[src/rtl/pad_ctl_pkg.sv]
// Shared types and constants for the pad control scheduler: FSM state
// encoding, default geometry and the pad-to-slice offset helper.
package pad_ctl_pkg;

   localparam int PAD_CTL_W_DEF = 9;
   localparam int FIRST_PAD_DEF = 3;

   typedef enum logic [1:0] {
      IDLE = 2'd0,
      SCAN = 2'd1,
      WAIT = 2'd2
   } pad_ctl_state_t;

   function automatic int pad_ctl_offset(input int pad, input int first_pad, input int ctl_w);
      return (pad - first_pad) * ctl_w;
   endfunction

endpackage

[src/rtl/pad_ctl_stagger_cnt.sv]
// Loadable down-counter that spaces successive live pad updates.
// zero flags that the count reaches zero with this cycle's decrement.
module pad_ctl_stagger_cnt
   import pad_ctl_pkg::*;
#(
   parameter int W = 2
) (
   input  logic         clk,
   input  logic         rst,
   input  logic         load,
   input  logic [W-1:0] load_val,
   input  logic         dec,
   output logic         zero
);

   logic [W-1:0] cnt;
   logic [W-1:0] cnt_n;

   always_comb begin
      cnt_n = cnt;
      if (load) begin
         cnt_n = load_val;
      end else if (dec && (cnt != '0)) begin
         cnt_n = cnt - 1'b1;
      end
   end

   assign zero = (cnt_n == '0);

   always_ff @(posedge clk) begin
      if (rst) begin
         cnt <= '0;
      end else begin
         cnt <= cnt_n;
      end
   end

endmodule

[src/rtl/pad_ctl_scheduler.sv]
// Shadow/live pad control words with a staggered apply sequence.
// Define PAD_CTL_STAGGER_EN for one-pad-at-a-time updates; otherwise all pads update at once.
//
//   state | meaning
//   IDLE  | waiting for apply_req; config writes accepted
//   SCAN  | compare shadow[idx] with live[idx], copy if different
//   WAIT  | stagger delay after a copied pad
module pad_ctl_scheduler
   import pad_ctl_pkg::*;
#(
   parameter int                   NUM_PADS    = 11,
   parameter int                   FIRST_PAD   = FIRST_PAD_DEF,
   parameter int                   PAD_CTL_W   = PAD_CTL_W_DEF,
   parameter int                   STAGGER_CYC = 4,
   parameter logic [PAD_CTL_W-1:0] RESET_CTL   = '0,
   localparam int                  AW          = $clog2(NUM_PADS),
   localparam int                  NC          = NUM_PADS - FIRST_PAD
) (
   input  logic                    clk,
   input  logic                    rst,
   input  logic                    cfg_valid,
   output logic                    cfg_ready,
   input  logic [AW-1:0]           cfg_addr,
   input  logic [PAD_CTL_W-1:0]    cfg_data,
   output logic                    cfg_err,
   input  logic                    apply_req,
   output logic                    busy,
   output logic                    done,
   output logic [NC*PAD_CTL_W-1:0] pad_ctl_o
);

   pad_ctl_state_t state, state_n;
   logic pending, pending_n;
   logic done_q, done_n;
   logic err_q;
   logic addr_ok, wr_en, pend_eff;
   logic [PAD_CTL_W-1:0] shadow [FIRST_PAD:NUM_PADS-1];
   logic [PAD_CTL_W-1:0] live   [FIRST_PAD:NUM_PADS-1];

   assign busy      = (state != IDLE);
   assign cfg_ready = !busy;
   assign cfg_err   = err_q;
   assign done      = done_q;
   assign addr_ok   = (cfg_addr >= AW'(FIRST_PAD)) && (cfg_addr <= AW'(NUM_PADS - 1));
   assign wr_en     = cfg_valid && cfg_ready;
   // A request arriving in the final busy cycle still counts as pending.
   assign pend_eff  = pending || apply_req;

   always_ff @(posedge clk) begin
      if (rst) begin
         state   <= IDLE;
         pending <= 1'b0;
         done_q  <= 1'b0;
         err_q   <= 1'b0;
         for (int p = FIRST_PAD; p < NUM_PADS; p++) begin
            shadow[p] <= RESET_CTL;
         end
      end else begin
         state   <= state_n;
         pending <= pending_n;
         done_q  <= done_n;
         err_q   <= wr_en && !addr_ok;
         if (wr_en && addr_ok) begin
            shadow[cfg_addr] <= cfg_data;
         end
      end
   end

`ifdef PAD_CTL_STAGGER_EN
   localparam int CNT_W = (STAGGER_CYC > 1) ? $clog2(STAGGER_CYC) : 1;

   logic [AW-1:0] idx, idx_n;
   logic cnt_load, cnt_dec, cnt_zero, copy_en, step;

   pad_ctl_stagger_cnt #(.W(CNT_W)) u_stagger_cnt (
      .clk      (clk),
      .rst      (rst),
      .load     (cnt_load),
      .load_val (CNT_W'(STAGGER_CYC - 1)),
      .dec      (cnt_dec),
      .zero     (cnt_zero)
   );

   always_comb begin
      state_n   = state;
      idx_n     = idx;
      pending_n = pending;
      done_n    = 1'b0;
      cnt_load  = 1'b0;
      cnt_dec   = 1'b0;
      copy_en   = 1'b0;
      step      = 1'b0;
      if (busy && apply_req) begin
         pending_n = 1'b1;
      end
      case (state)
         IDLE: begin
            if (apply_req) begin
               state_n = SCAN;
               idx_n   = AW'(FIRST_PAD);
            end
         end
         SCAN: begin
            if (shadow[idx] != live[idx]) begin
               copy_en = 1'b1;
               if (STAGGER_CYC > 1) begin
                  cnt_load = 1'b1;
                  state_n  = WAIT;
               end else begin
                  step = 1'b1;
               end
            end else begin
               step = 1'b1;
            end
         end
         WAIT: begin
            cnt_dec = 1'b1;
            step    = cnt_zero;
         end
         default: state_n = IDLE;
      endcase
      // Advancing to the next pad happens on the SCAN/WAIT exit edge itself.
      if (step) begin
         if (idx == AW'(NUM_PADS - 1)) begin
            done_n = 1'b1;
            if (pend_eff) begin
               state_n   = SCAN;
               idx_n     = AW'(FIRST_PAD);
               pending_n = 1'b0;
            end else begin
               state_n = IDLE;
            end
         end else begin
            idx_n   = idx + 1'b1;
            state_n = SCAN;
         end
      end
   end

   always_ff @(posedge clk) begin
      if (rst) begin
         idx <= '0;
         for (int p = FIRST_PAD; p < NUM_PADS; p++) begin
            live[p] <= RESET_CTL;
         end
      end else begin
         idx <= idx_n;
         if (copy_en) begin
            live[idx] <= shadow[idx];
         end
      end
   end
`else
   logic copy_all;

   always_comb begin
      state_n   = state;
      pending_n = pending;
      done_n    = 1'b0;
      copy_all  = 1'b0;
      if (busy && apply_req) begin
         pending_n = 1'b1;
      end
      case (state)
         IDLE: begin
            if (apply_req) begin
               state_n = SCAN;
            end
         end
         SCAN: begin
            copy_all = 1'b1;
            done_n   = 1'b1;
            if (pend_eff) begin
               state_n   = SCAN;
               pending_n = 1'b0;
            end else begin
               state_n = IDLE;
            end
         end
         default: state_n = IDLE;
      endcase
   end

   always_ff @(posedge clk) begin
      if (rst) begin
         for (int p = FIRST_PAD; p < NUM_PADS; p++) begin
            live[p] <= RESET_CTL;
         end
      end else if (copy_all) begin
         for (int p = FIRST_PAD; p < NUM_PADS; p++) begin
            live[p] <= shadow[p];
         end
      end
   end
`endif

   for (genvar p = FIRST_PAD; p < NUM_PADS; p++) begin : g_out
      assign pad_ctl_o[pad_ctl_offset(p, FIRST_PAD, PAD_CTL_W) +: PAD_CTL_W] = live[p];
   end

endmodule

[config.mk]
export PLATFORM = ihp-sg13g2
export DESIGN_NAME = pad_ctl_scheduler
export DESIGN_NICKNAME = d
export VERILOG_FILES = /design/src/rtl/pad_ctl_pkg.sv /design/src/rtl/pad_ctl_stagger_cnt.sv /design/src/rtl/pad_ctl_scheduler.sv
export SDC_FILE = /design/constraint.sdc
export NUM_CORES = 1
export LEC_CHECK = 0
export BUFFER_PORTS_ARGS = -buffer_cell sg13g2_buf_2
export CELL_PAD_IN_SITES_DETAIL_PLACEMENT = 0
export CELL_PAD_IN_SITES_GLOBAL_PLACEMENT = 1
export CORE_UTILIZATION = 48
export CTS_BUF_LIST = sg13g2_buf_4 sg13g2_buf_8
export DETAILED_ROUTE_END_ITERATION = 10
export PLACE_DENSITY_LB_ADDON = 0.1
export SETUP_SLACK_MARGIN = 0.05
export SYNTH_ARGS = -nofsm -noshare
export SYNTH_HDL_FRONTEND = slang
export SYNTH_HIERARCHICAL = 1
export SYNTH_SLANG_ARGS = --single-unit
export TNS_END_PERCENT = 100
[constraint.sdc]
create_clock -name clk -period 1.05 [get_ports clk]
set_input_delay 0.1575 -clock clk [delete_from_list [all_inputs] [get_ports clk]]
set_output_delay 0.1575 -clock clk [all_outputs]
set_load 0.1 [all_outputs]
==> results of run 1 <==
-- timing repair --
item | in CTS | in global routing
setup buffers | 4 | 5
hold endpoints to repair | 1 | 0
hold buffers | 1 | 0
resized for setup | 16 | 7
endpoints found under the setup margin | 42 | 84
pin swaps | 3 | 2
-- cell usage in the layout (no fill, tap or decap) --
master	n
sg13g2_nor2b_2	3
sg13g2_tiehi	148
sg13g2_inv_4	1
sg13g2_nand4_1	3
sg13g2_dfrbpq_1	147
sg13g2_nand3_1	2
sg13g2_nor4_2	3
sg13g2_dlygate4sd3_1	1
sg13g2_buf_4	4
sg13g2_nor2b_1	81
sg13g2_mux2_1	72
sg13g2_buf_2	103
sg13g2_dfrbpq_2	1
sg13g2_and3_1	1
sg13g2_nand2b_2	1
sg13g2_nand2_1	144
sg13g2_nor3_1	2
sg13g2_buf_16	2
sg13g2_buf_1	60
sg13g2_xnor2_1	1
sg13g2_nor2_1	4
sg13g2_inv_1	14
sg13g2_buf_8	59
sg13g2_nand3b_1	2
sg13g2_a21oi_1	74
-- worst max-delay path: stages (launching register included) --
cell	delay (ns)
sg13g2_dfrbpq_2	0.21
sg13g2_nor2b_2	0.11
sg13g2_nand4_1	0.21
sg13g2_buf_4	0.18
sg13g2_mux2_1	0.16
-- through the flow --
step           total power, W  cells  hold WS (ns)
2_1_floorplan        0.008070    739        0.2490
3_3_place_gp         0.008214    861        0.2586
3_5_place_dp         0.008222    863        0.2602
4_1_cts               0.01347    929        0.1143
5_1_grt               0.01382    933        0.1070
6_report              0.01343    933        0.1228
-- kinds of logic after synthesis --
family	Yosys count
flops	148
buf+inv	50
xor+xnor	1
other cells	1
mux	72
simple gates	246
compound gates	74
-- state kept, by name (all words and copies together) (netlist names) --
register,cells
state,1
pending,1
shadow,72
cfg_err,1
live,72
done,1
-- power by group --
group	total, W	internal, W	switching (W)
clock network	0.00523	0.00344	0.00179
registers	0.00771	0.00769	0.0000141
logic	0.000487	0.000160	0.000326
total	0.0134	0.0113	0.00213
-- worst paths after layout --
kind               startpoint            to  slack (ns)  cells after the start
setup / recovery     state[0]  shadow[4][1]        0.06                      4
hold reg to reg       pending       pending        0.27                      2
hold / removal    cfg_data[8]  shadow[3][8]        0.12                      2
setup reg to reg     state[0]  shadow[4][1]        0.06                      4
-- cell type report --
cell class                      instances  share of cell area [%]
Inverter                                3                  0.1417
Multi-Input combinational cell        393                   26.20
Tie cell                              148                   6.990
Clock inverter                         12                  0.4251
Sequential cell                       148                   47.20
Clock buffer                           49                   7.522
Timing Repair Buffer                  180                   11.52
-- layer usage --
layer	part of all wire (%)	vias up
Metal3	45	38
Metal2	55	2050
Metal1	-	2580
Metal5	0	-
Metal4	0.82	0
==> reports/qor.csv, run 1 <==
metric,value,unit
status,finished with violations,
failing_checks,max-fanout violations,
synth_seq_area_share,61.22,%
flow.area_growth_from_synthesis,29.75,%
number_of_slew_limit_violations_in_the_final_report,0,
maxCapViolations,0,
hpwlAfterDp,17090,um
nFillCells,1238,
clk_root_buffer_cell,sg13g2_buf_8,
synth_xor_area_share,0.1226,%
criticalPathCategory,register to register,
postLayoutSetupSlackWorst,0.06119,ns
post_synth.cell_area_avg,20.00,um^2
synth.top_cell.area_share,61.22,%
mux_share_of_post_synthesis_cell_area,11.03,%
most_crowded_layer_gr,Metal2,
dieArea,36890,um^2
final_core_util,63.36,%
grt.total_usage,8.440,%
post-route-cell-area,15370,um^2
finalSetupTns,0,ns
yosys-top-cells-count,"148 x sg13g2_dfrbpq_1, 144 x sg13g2_nand2_1, 81 x sg13g2_nor2b_1",
avgRoutedWirePerCell,24.00,um
synth.most_common_cell,sg13g2_dfrbpq_1,
cts.path.max_buffers,3,
timing.fmax,1011,MHz
worst_slew_pin_slew,0.3164,ns
fanout_violations,1,
ir_worst_vdd,14530,uV
drt-pass1-iter-count,4,
ctsHtreeMaxLevel,5,
route.detailed.vias_per_inst,5.003,
global_route.overflow_total,0,
wl,22390,um
cts_inserted_buffers,49,
vias,4668,
timing_hold_violations_final,0,
final_worst_clock_skew,0.008917,ns
initial_util,48.83,%
ff_latch_area,7252,um^2
wl_metal3,9982,um
grt_first_pass_wirelength,34740,um
worst_skew_pair.late_latency,0.31,ns
synth_top_area_cell,sg13g2_dfrbpq_1,
placeableCoreArea,24250,um^2
antennaDiodeCount,0,
ant_nets,0,
gpl.final_weighted_congestion,0.4985,
grt_start_max_net_pins,17,
worst-endpoint-arrival,1.17,ns
width_of_the_die,192.1,um
global_route.usage.metal4,0.04848,%
metal3_usage,13.58,%
leakage,643.9,nW
power_per_cell_area,873.7,nW/um^2
synth-compound-area-share,5.669,%
num-nets-final,940,
num_tap_cells,0,
synth-warning-count,4,
timing.final.crit_share,94.17,%
global_route.usage.metal2,20.87,%
numPortBuffers,92,
setup_viol_count_final,0,
antenna_found_initial,0,
dieHeight,192.1,um
io_pins,93,
cts.sink_count,148,
detailroute.wirelength.metal4,184,um
synth.lib_cells_used.distinct,21,
syn_inst,592,
hold_path_class,input port to register,
first_global_vias,5197,
dpl_worst_slack,-0.08125,ns
detail_route.drc_violations,0,
startpoint_type_of_the_worst_setup_path,register,
rows,41,
critical_path_required,1.23,ns
main_combinational_cell_family_by_area_after_synthesis,simple AND/OR/NAND/NOR gates,
synth_seq_cells,148,
end_kind,register,
wl_metal2,12220,um
drive_gt1_share,18.97,%
cts_tree,done,
largest_cells_by_area_after_synthesis,"sg13g2_dfrbpq_1 61%, sg13g2_mux2_1 11%, sg13g2_nand2_1 8.8%",
multi_input_area,4026,um^2
synth_area,11840,um^2
drtIter0Drc,149,
rsz0062_at_grt,yes,
clk_transition_reported_paths,0.03,ns
worst-path-max-fanout,8,
period_minus_slack,0.9888,ns
synth_ff_type,sg13g2_dfrbpq_1,
slew_headroom,87.38,%
post_synth_and_or_nand_nor_area_fraction,17.17,%
cell_area_placed,13960,um^2
Note: power is estimated with default switching activity, not from simulation.
==> run 2: changes to the inputs <==
--- a/config.mk
+++ b/config.mk
@@ -12,9 +12,7 @@
 export CTS_BUF_LIST = sg13g2_buf_4 sg13g2_buf_8
 export DETAILED_ROUTE_END_ITERATION = 10
 export PLACE_DENSITY_LB_ADDON = 0.1
-export SETUP_SLACK_MARGIN = 0.05
 export SYNTH_ARGS = -nofsm -noshare
 export SYNTH_HDL_FRONTEND = slang
-export SYNTH_HIERARCHICAL = 1
 export SYNTH_SLANG_ARGS = --single-unit
 export TNS_END_PERCENT = 100
==> run 2 against run 1 <==
  * The flow finishes with violations (max-fanout violations, negative setup slack)
  * Worst setup slack got worse by 0.078 ns
  * Flip-flop and latch count unchanged
  * Sequential power about the same
  * Design area decreased by 0.46%
  * Sequential share of layout area increased by 0.22 points
  * Die area decreased by 1.5%
  * Clock skew decreased by 0.0028 ns
  * First-iteration DRC count increased by 44%
  * Utilization increased by 1.9 points
  * Worst hold slack got worse by 0.083 ns
  * Clock-buffer cell count unchanged
  * Maximum frequency decreased by 7.3%
==> reports/qor.csv, run 2 <==
metric,value,unit
fanout_violations,1,
status,finished with violations,
antenna_found_initial,0,
numPortBuffers,92,
timing.fmax,937.3,MHz
worst_slew_pin_slew,0.2226,ns
ff_latch_area,7252,um^2
dieArea,36350,um^2
num_tap_cells,0,
ant_nets,0,
power_per_cell_area,875.9,nW/um^2
timing.reg2reg.worst_path_depth,6,
cts.sink_count,148,
timing.hold.worst_path_depth,3,
timing_hold_violations_final,0,
worst-path-max-fanout,7,
layout_top_registers,"live (72), shadow (72)",
detail_route.drc_violations,0,
synth_area,11630,um^2
wl_metal2,12360,um
period_minus_slack,1.067,ns
dieHeight,190.6,um
number_of_slew_limit_violations_in_the_final_report,0,
final_worst_clock_skew,0.006130,ns
cts_inserted_buffers,49,
startpoint_type_of_the_worst_setup_path,register,
failing_checks,"max-fanout violations, negative setup slack",
synth_top_area_cell,sg13g2_dfrbpq_1,
io_pins,93,
grt_first_pass_wirelength,33490,um
detailroute.wirelength.metal4,135,um
vias,4605,
setup_viol_count_final,8,
clk_transition_reported_paths,0.02,ns
global_route.overflow_total,0,
synth_seq_cells,148,
hold_path_class,input port to register,
synth_seq_area_share,62.35,%
finalSetupTns,-0.08449,ns
critical_path_required,1.23,ns
wl,21700,um
initial_util,49.61,%
drive_gt1_share,18.90,%
route.detailed.vias_per_inst,4.973,
width_of_the_die,190.6,um
final_core_util,65.25,%
leakage,598.5,nW
gpl.final_weighted_congestion,0.4867,
post_synth.cell_area_avg,19.84,um^2
cp_cell_sequence,buf_8 > nor2_2 > buf_1 > nand4_1 > buf_4 > mux2_1,
critical_path.slowest_cell,sg13g2_dfrbpq_2,
largest_cells_by_area_after_synthesis,"sg13g2_dfrbpq_1 62%, sg13g2_mux2_1 11%, sg13g2_nand2_1 9.0%",
synth-warning-count,3,
avgRoutedWirePerCell,23.43,um
worst-endpoint-arrival,1.25,ns
rsz0062_at_grt,yes,
flow.area_growth_from_synthesis,31.53,%
layout_commonest_cell,sg13g2_tiehi,
hpwlAfterDp,15680,um
ir_worst_vdd,21480,uV
maxCapViolations,0,
antennaDiodeCount,0,
synth.top_cell.area_share,62.35,%
cts.hold.buffers_added,0,
criticalPathCategory,register to register,
holdWs,0.03973,ns
yosys-top-cells-count,"148 x sg13g2_dfrbpq_1, 144 x sg13g2_nand2_1, 76 x sg13g2_nor2b_1",
nFillCells,1171,
first_global_vias,4908,
cts.path.max_buffers,3,
clk_root_buffer_cell,sg13g2_buf_8,
ctsHtreeMaxLevel,5,
placeableCoreArea,23440,um^2
grt.total_usage,8.138,%
slew_headroom,91.12,%
worst_skew_pair.late_latency,0.30,ns
wl_metal3,9202,um
worst_path_largest_cell_delay,0.20,ns
grt_start_max_net_pins,17,
timing.final.crit_share,101.6,%
drt-pass1-iter-count,4,
rows,40,
synth.lib_cells_used.distinct,19,
synth.most_common_cell,sg13g2_dfrbpq_1,
top_layer_used,Metal4,
drtIter0Drc,214,
postLayoutSetupSlackWorst,-0.01687,ns
dpl_worst_slack,-0.03152,ns
end_kind,register,
multi_input_area,3912,um^2
synth_ff_type,sg13g2_dfrbpq_1,
layout.cells.most_common_list,"148 x sg13g2_tiehi, 147 x sg13g2_dfrbpq_1, 144 x sg13g2_nand2_1, 103 x sg13g2_buf_2, 76 x sg13g2_nor2b_1",
num-nets-final,933,
cts_tree,done,
syn_inst,586,
[run 2: cell types whose count changed after synthesis, sizes merged, moves of 2 or more]
cell	delta
and2	+2
buf	+5
inv	-2
nand3	-2
nand4	+4
nor2b	-8
nor4	-2
[run 2: logic make-up (layout without fill, tap and decap cells)]
kind of cell	Yosys count	count (layout)	synth area share, %
other	1	148	0.06241
AOI/OAI and AO/OA	74	74	5.773
DFF	148	148	62.35
buffers and inverters	53	246	4.088
muxes	72	72	11.23
xor gates and xnor gates	1	1	0.1248
and+or+nand+nor	237	237	16.37
[run 2: repair_timing]
item / 4_1_cts / 5_1_grt
setup buffers: 5 / 14
pin swaps: 2 / 2
gates resized for setup: 11 / 11
gates cloned: 0 / 0
setup endpoints to repair: 6 / 77
[run 2: area by class of cell]
type | instances | share of cell area [%]
Clock buffer | 49 | 7.556
Clock inverter | 12 | 0.4270
Inverter | 1 | 0.1186
Multi-Input combinational cell | 384 | 25.58
Sequential cell | 148 | 47.41
Tie cell | 148 | 7.023
Timing Repair Buffer | 184 | 11.89
[run 2: final timing paths]
| check | startpoint | endpoint | slack, ns |
|---|---|---|---|
| worst max-delay path | state[0] | shadow[7][3] | -0.02 |
| worst min-delay path | apply_req | state[0] | 0.04 |
| worst max register to register | state[0] | shadow[7][3] | -0.02 |
| worst min register to register | pending | pending | 0.28 |
[run 2: through the flow]
stage,cells,cell area (um^2),total power (W)
after detailed placement,847,13780,0.008191
after global routing,926,15300,0.01376
after floorplan,733,12720,0.008044
final,926,15300,0.01340
after CTS,913,15150,0.01342
after global placement,847,13780,0.008185
[run 2: power by group]
part / switching (W) / internal, W
Clock: 0.00177 / 0.00344
Combinational: 0.000318 / 0.000156
Sequential: 0.0000137 / 0.00769
[run 2: routing by layer]
layer,vias to the layer above,GRT usage [%]
Metal1,2562,-
Metal2,2013,20.89
Metal3,30,12.56
Metal4,0,0
Metal5,-,0
[run 2: critical path, delay by kind of cell, from the launching register on]
family	cells	cell delay (ns)
AND/OR/NAND/NOR	2	0.26
multiplexers	1	0.14
buffers and inverters	3	0.35
flip-flops	1	0.20
==> run 3: changes to the inputs <==
--- a/config.mk
+++ b/config.mk
@@ -12,6 +12,7 @@
 export CTS_BUF_LIST = sg13g2_buf_4 sg13g2_buf_8
 export DETAILED_ROUTE_END_ITERATION = 10
 export PLACE_DENSITY_LB_ADDON = 0.1
+export SLEW_MARGIN = 0
 export SYNTH_ARGS = -nofsm -noshare
 export SYNTH_HDL_FRONTEND = slang
 export SYNTH_SLANG_ARGS = --single-unit
==> constraint.sdc (replaced) <==
create_clock -name clk -period 1.05 [get_ports clk]
set_input_delay 0.1575 -clock clk [delete_from_list [all_inputs] [get_ports clk]]
set_output_delay 0.1575 -clock clk [all_outputs]
set_load 0.02 [all_outputs]
==> run 3 against run 2 <==
  * The run ends with max-fanout violations unresolved
  * Critical endpoint is now busy
  * Register-to-register slack improved by 0.08 ns
  * First-iteration DRC count decreased by 5.6%
  * Critical path depth decreased by 3
  * Via count about the same
  * Combinational power decreased by 14%
  * Non-clock buffer count decreased by 8
==> reports/qor.csv, run 3 (synthesis results as in run 2) <==
metric,value,unit
failing_checks,max-fanout violations,
flow.area_growth_from_synthesis,30.32,%
cp_top_family,buffers and inverters,
gpl.final_weighted_congestion,0.5029,
width_of_the_die,190.6,um
ant_nets,0,
hpwlAfterDp,15750,um
initial_util,49.61,%
detail_route.drc_violations,0,
cts.sink_count,148,
timing.fmax,989.0,MHz
numPortBuffers,92,
number_of_slew_limit_violations_in_the_final_report,0,
hold_path_class,input port to register,
criticalPathCategory,register to output port,
layout.cells.most_common_list,"148 x sg13g2_tiehi, 147 x sg13g2_dfrbpq_1, 144 x sg13g2_nand2_1, 106 x sg13g2_buf_2, 76 x sg13g2_nor2b_1",
dieHeight,190.6,um
timing_hold_violations_final,0,
worst_slew_pin_slew,0.2134,ns
cts_tree,done,
antenna_found_initial,0,
drive_gt1_share,18.63,%
detailroute.wirelength.metal4,242,um
critPathMostFrequentCell,sg13g2_buf_4,
timing.final.crit_share,96.29,%
status,finished with violations,
ir_worst_vdd,15320,uV
final_core_util,64.64,%
worst_path_largest_cell_delay,0.21,ns
worst-endpoint-arrival,0.85,ns
critical_path.slowest_cell,sg13g2_dfrbpq_2,
clk_root_buffer_cell,sg13g2_buf_8,
finalSetupTns,0,ns
dpl_worst_slack,-0.06517,ns
wl_metal2,11720,um
num-nets-final,925,
fanout_violations,1,
dieArea,36350,um^2
end_kind,output port,
cell_area_placed,13700,um^2
placeableCoreArea,23440,um^2
maxCapViolations,0,
io_pins,93,
layout_top_registers,"live (72), shadow (72)",
final_worst_clock_skew,0.006085,ns
first_global_vias,4996,
worst_skew_pair.late_latency,0.30,ns
global_route.overflow_total,0,
grt_first_pass_wirelength,33080,um
setup_viol_count_final,0,
drt-pass1-iter-count,4,
vias,4607,
avgRoutedWirePerCell,23.53,um
period_minus_slack,1.011,ns
clk_transition_reported_paths,0.02,ns
power_per_cell_area,879.0,nW/um^2
cp_cell_sequence,buf_4 > buf_4 > buf_2,
leakage,604.6,nW
drtIter0Drc,202,
wl_metal3,9644,um
post-route-cell-area,15150,um^2
antennaDiodeCount,0,
postLayoutSetupSlackWorst,0.03891,ns
ctsHtreeMaxLevel,5,
num_tap_cells,0,
layout_commonest_cell,sg13g2_tiehi,
worst-path-max-fanout,7,
route.detailed.vias_per_inst,5.019,
wl,21600,um
rsz0062_at_grt,yes,
cts.path.max_buffers,3,
rows,40,
slew_headroom,91.49,%
critical_path_required,0.89,ns
startpoint_type_of_the_worst_setup_path,register,
grt.total_usage,8.044,%
worstPathBufferInverterCount,3,
grt_start_max_net_pins,17,
cts_inserted_buffers,49,
## run 3: cell types whose count changed in the layout (fill, tap and decap cells not counted), sizes merged
cell | before | now
buf | 233 | 225
## run 3: metrics by stage
stage	std cells	hold WS (ns)	power (W)
global placement	847	0.2666	0.008123
CTS	911	0.03835	0.01335
global route	918	0.03447	0.01369
detailed placement	848	0.2700	0.008127
floorplan	733	0.2520	0.007997
finish	918	0.05386	0.01332
## run 3: layout make-up
class	count	area, um^2
clock buffer	49	1156
clock inverter	12	65.32
fill	1190	8288
inverter	1	18.14
multi-input combinational	384	3896
sequential	148	7252
tie	148	1074
timing repair buffer	176	1693
## run 3: what timing repair did
action	in CTS	in global routing
setup buffers	2	7
hold buffers	0	0
pin swaps	0	4
resized for setup	13	13
setup endpoints to repair	22	58
## run 3: where the power goes
part	internal, W	switching (W)	total [W]
sequential	0.00769	0.0000135	0.00771
combinational	0.000136	0.000269	0.000405
clock	0.00344	0.00176	0.00521
## run 3: path summary, 6_finish.rpt
kind	endpoint	from	cells after the start	slack (ns)
max	busy	state[0]	3	0.04
min	state[0]	apply_req	3	0.05
max reg2reg	shadow[9][6]	state[0]	5	0.06
min reg2reg	pending	pending	1	0.27
## run 3: metal layers
metal | GRT usage [%] | up-vias | part of all wire, %
Metal1 | - | 2545 | -
Metal2 | 19.86 | 2027 | 54
Metal3 | 13.02 | 35 | 45
Metal4 | 0 | 0 | 1.1
Metal5 | 0 | - | 0
## run 3: worst reg2reg max path, stage by stage (launching register included)
cell,delay [ns]
sg13g2_dfrbpq_2,0.20
sg13g2_nor2_2,0.14
sg13g2_nand4_1,0.17
sg13g2_buf_2,0.12
sg13g2_buf_4,0.10
sg13g2_mux2_1,0.14
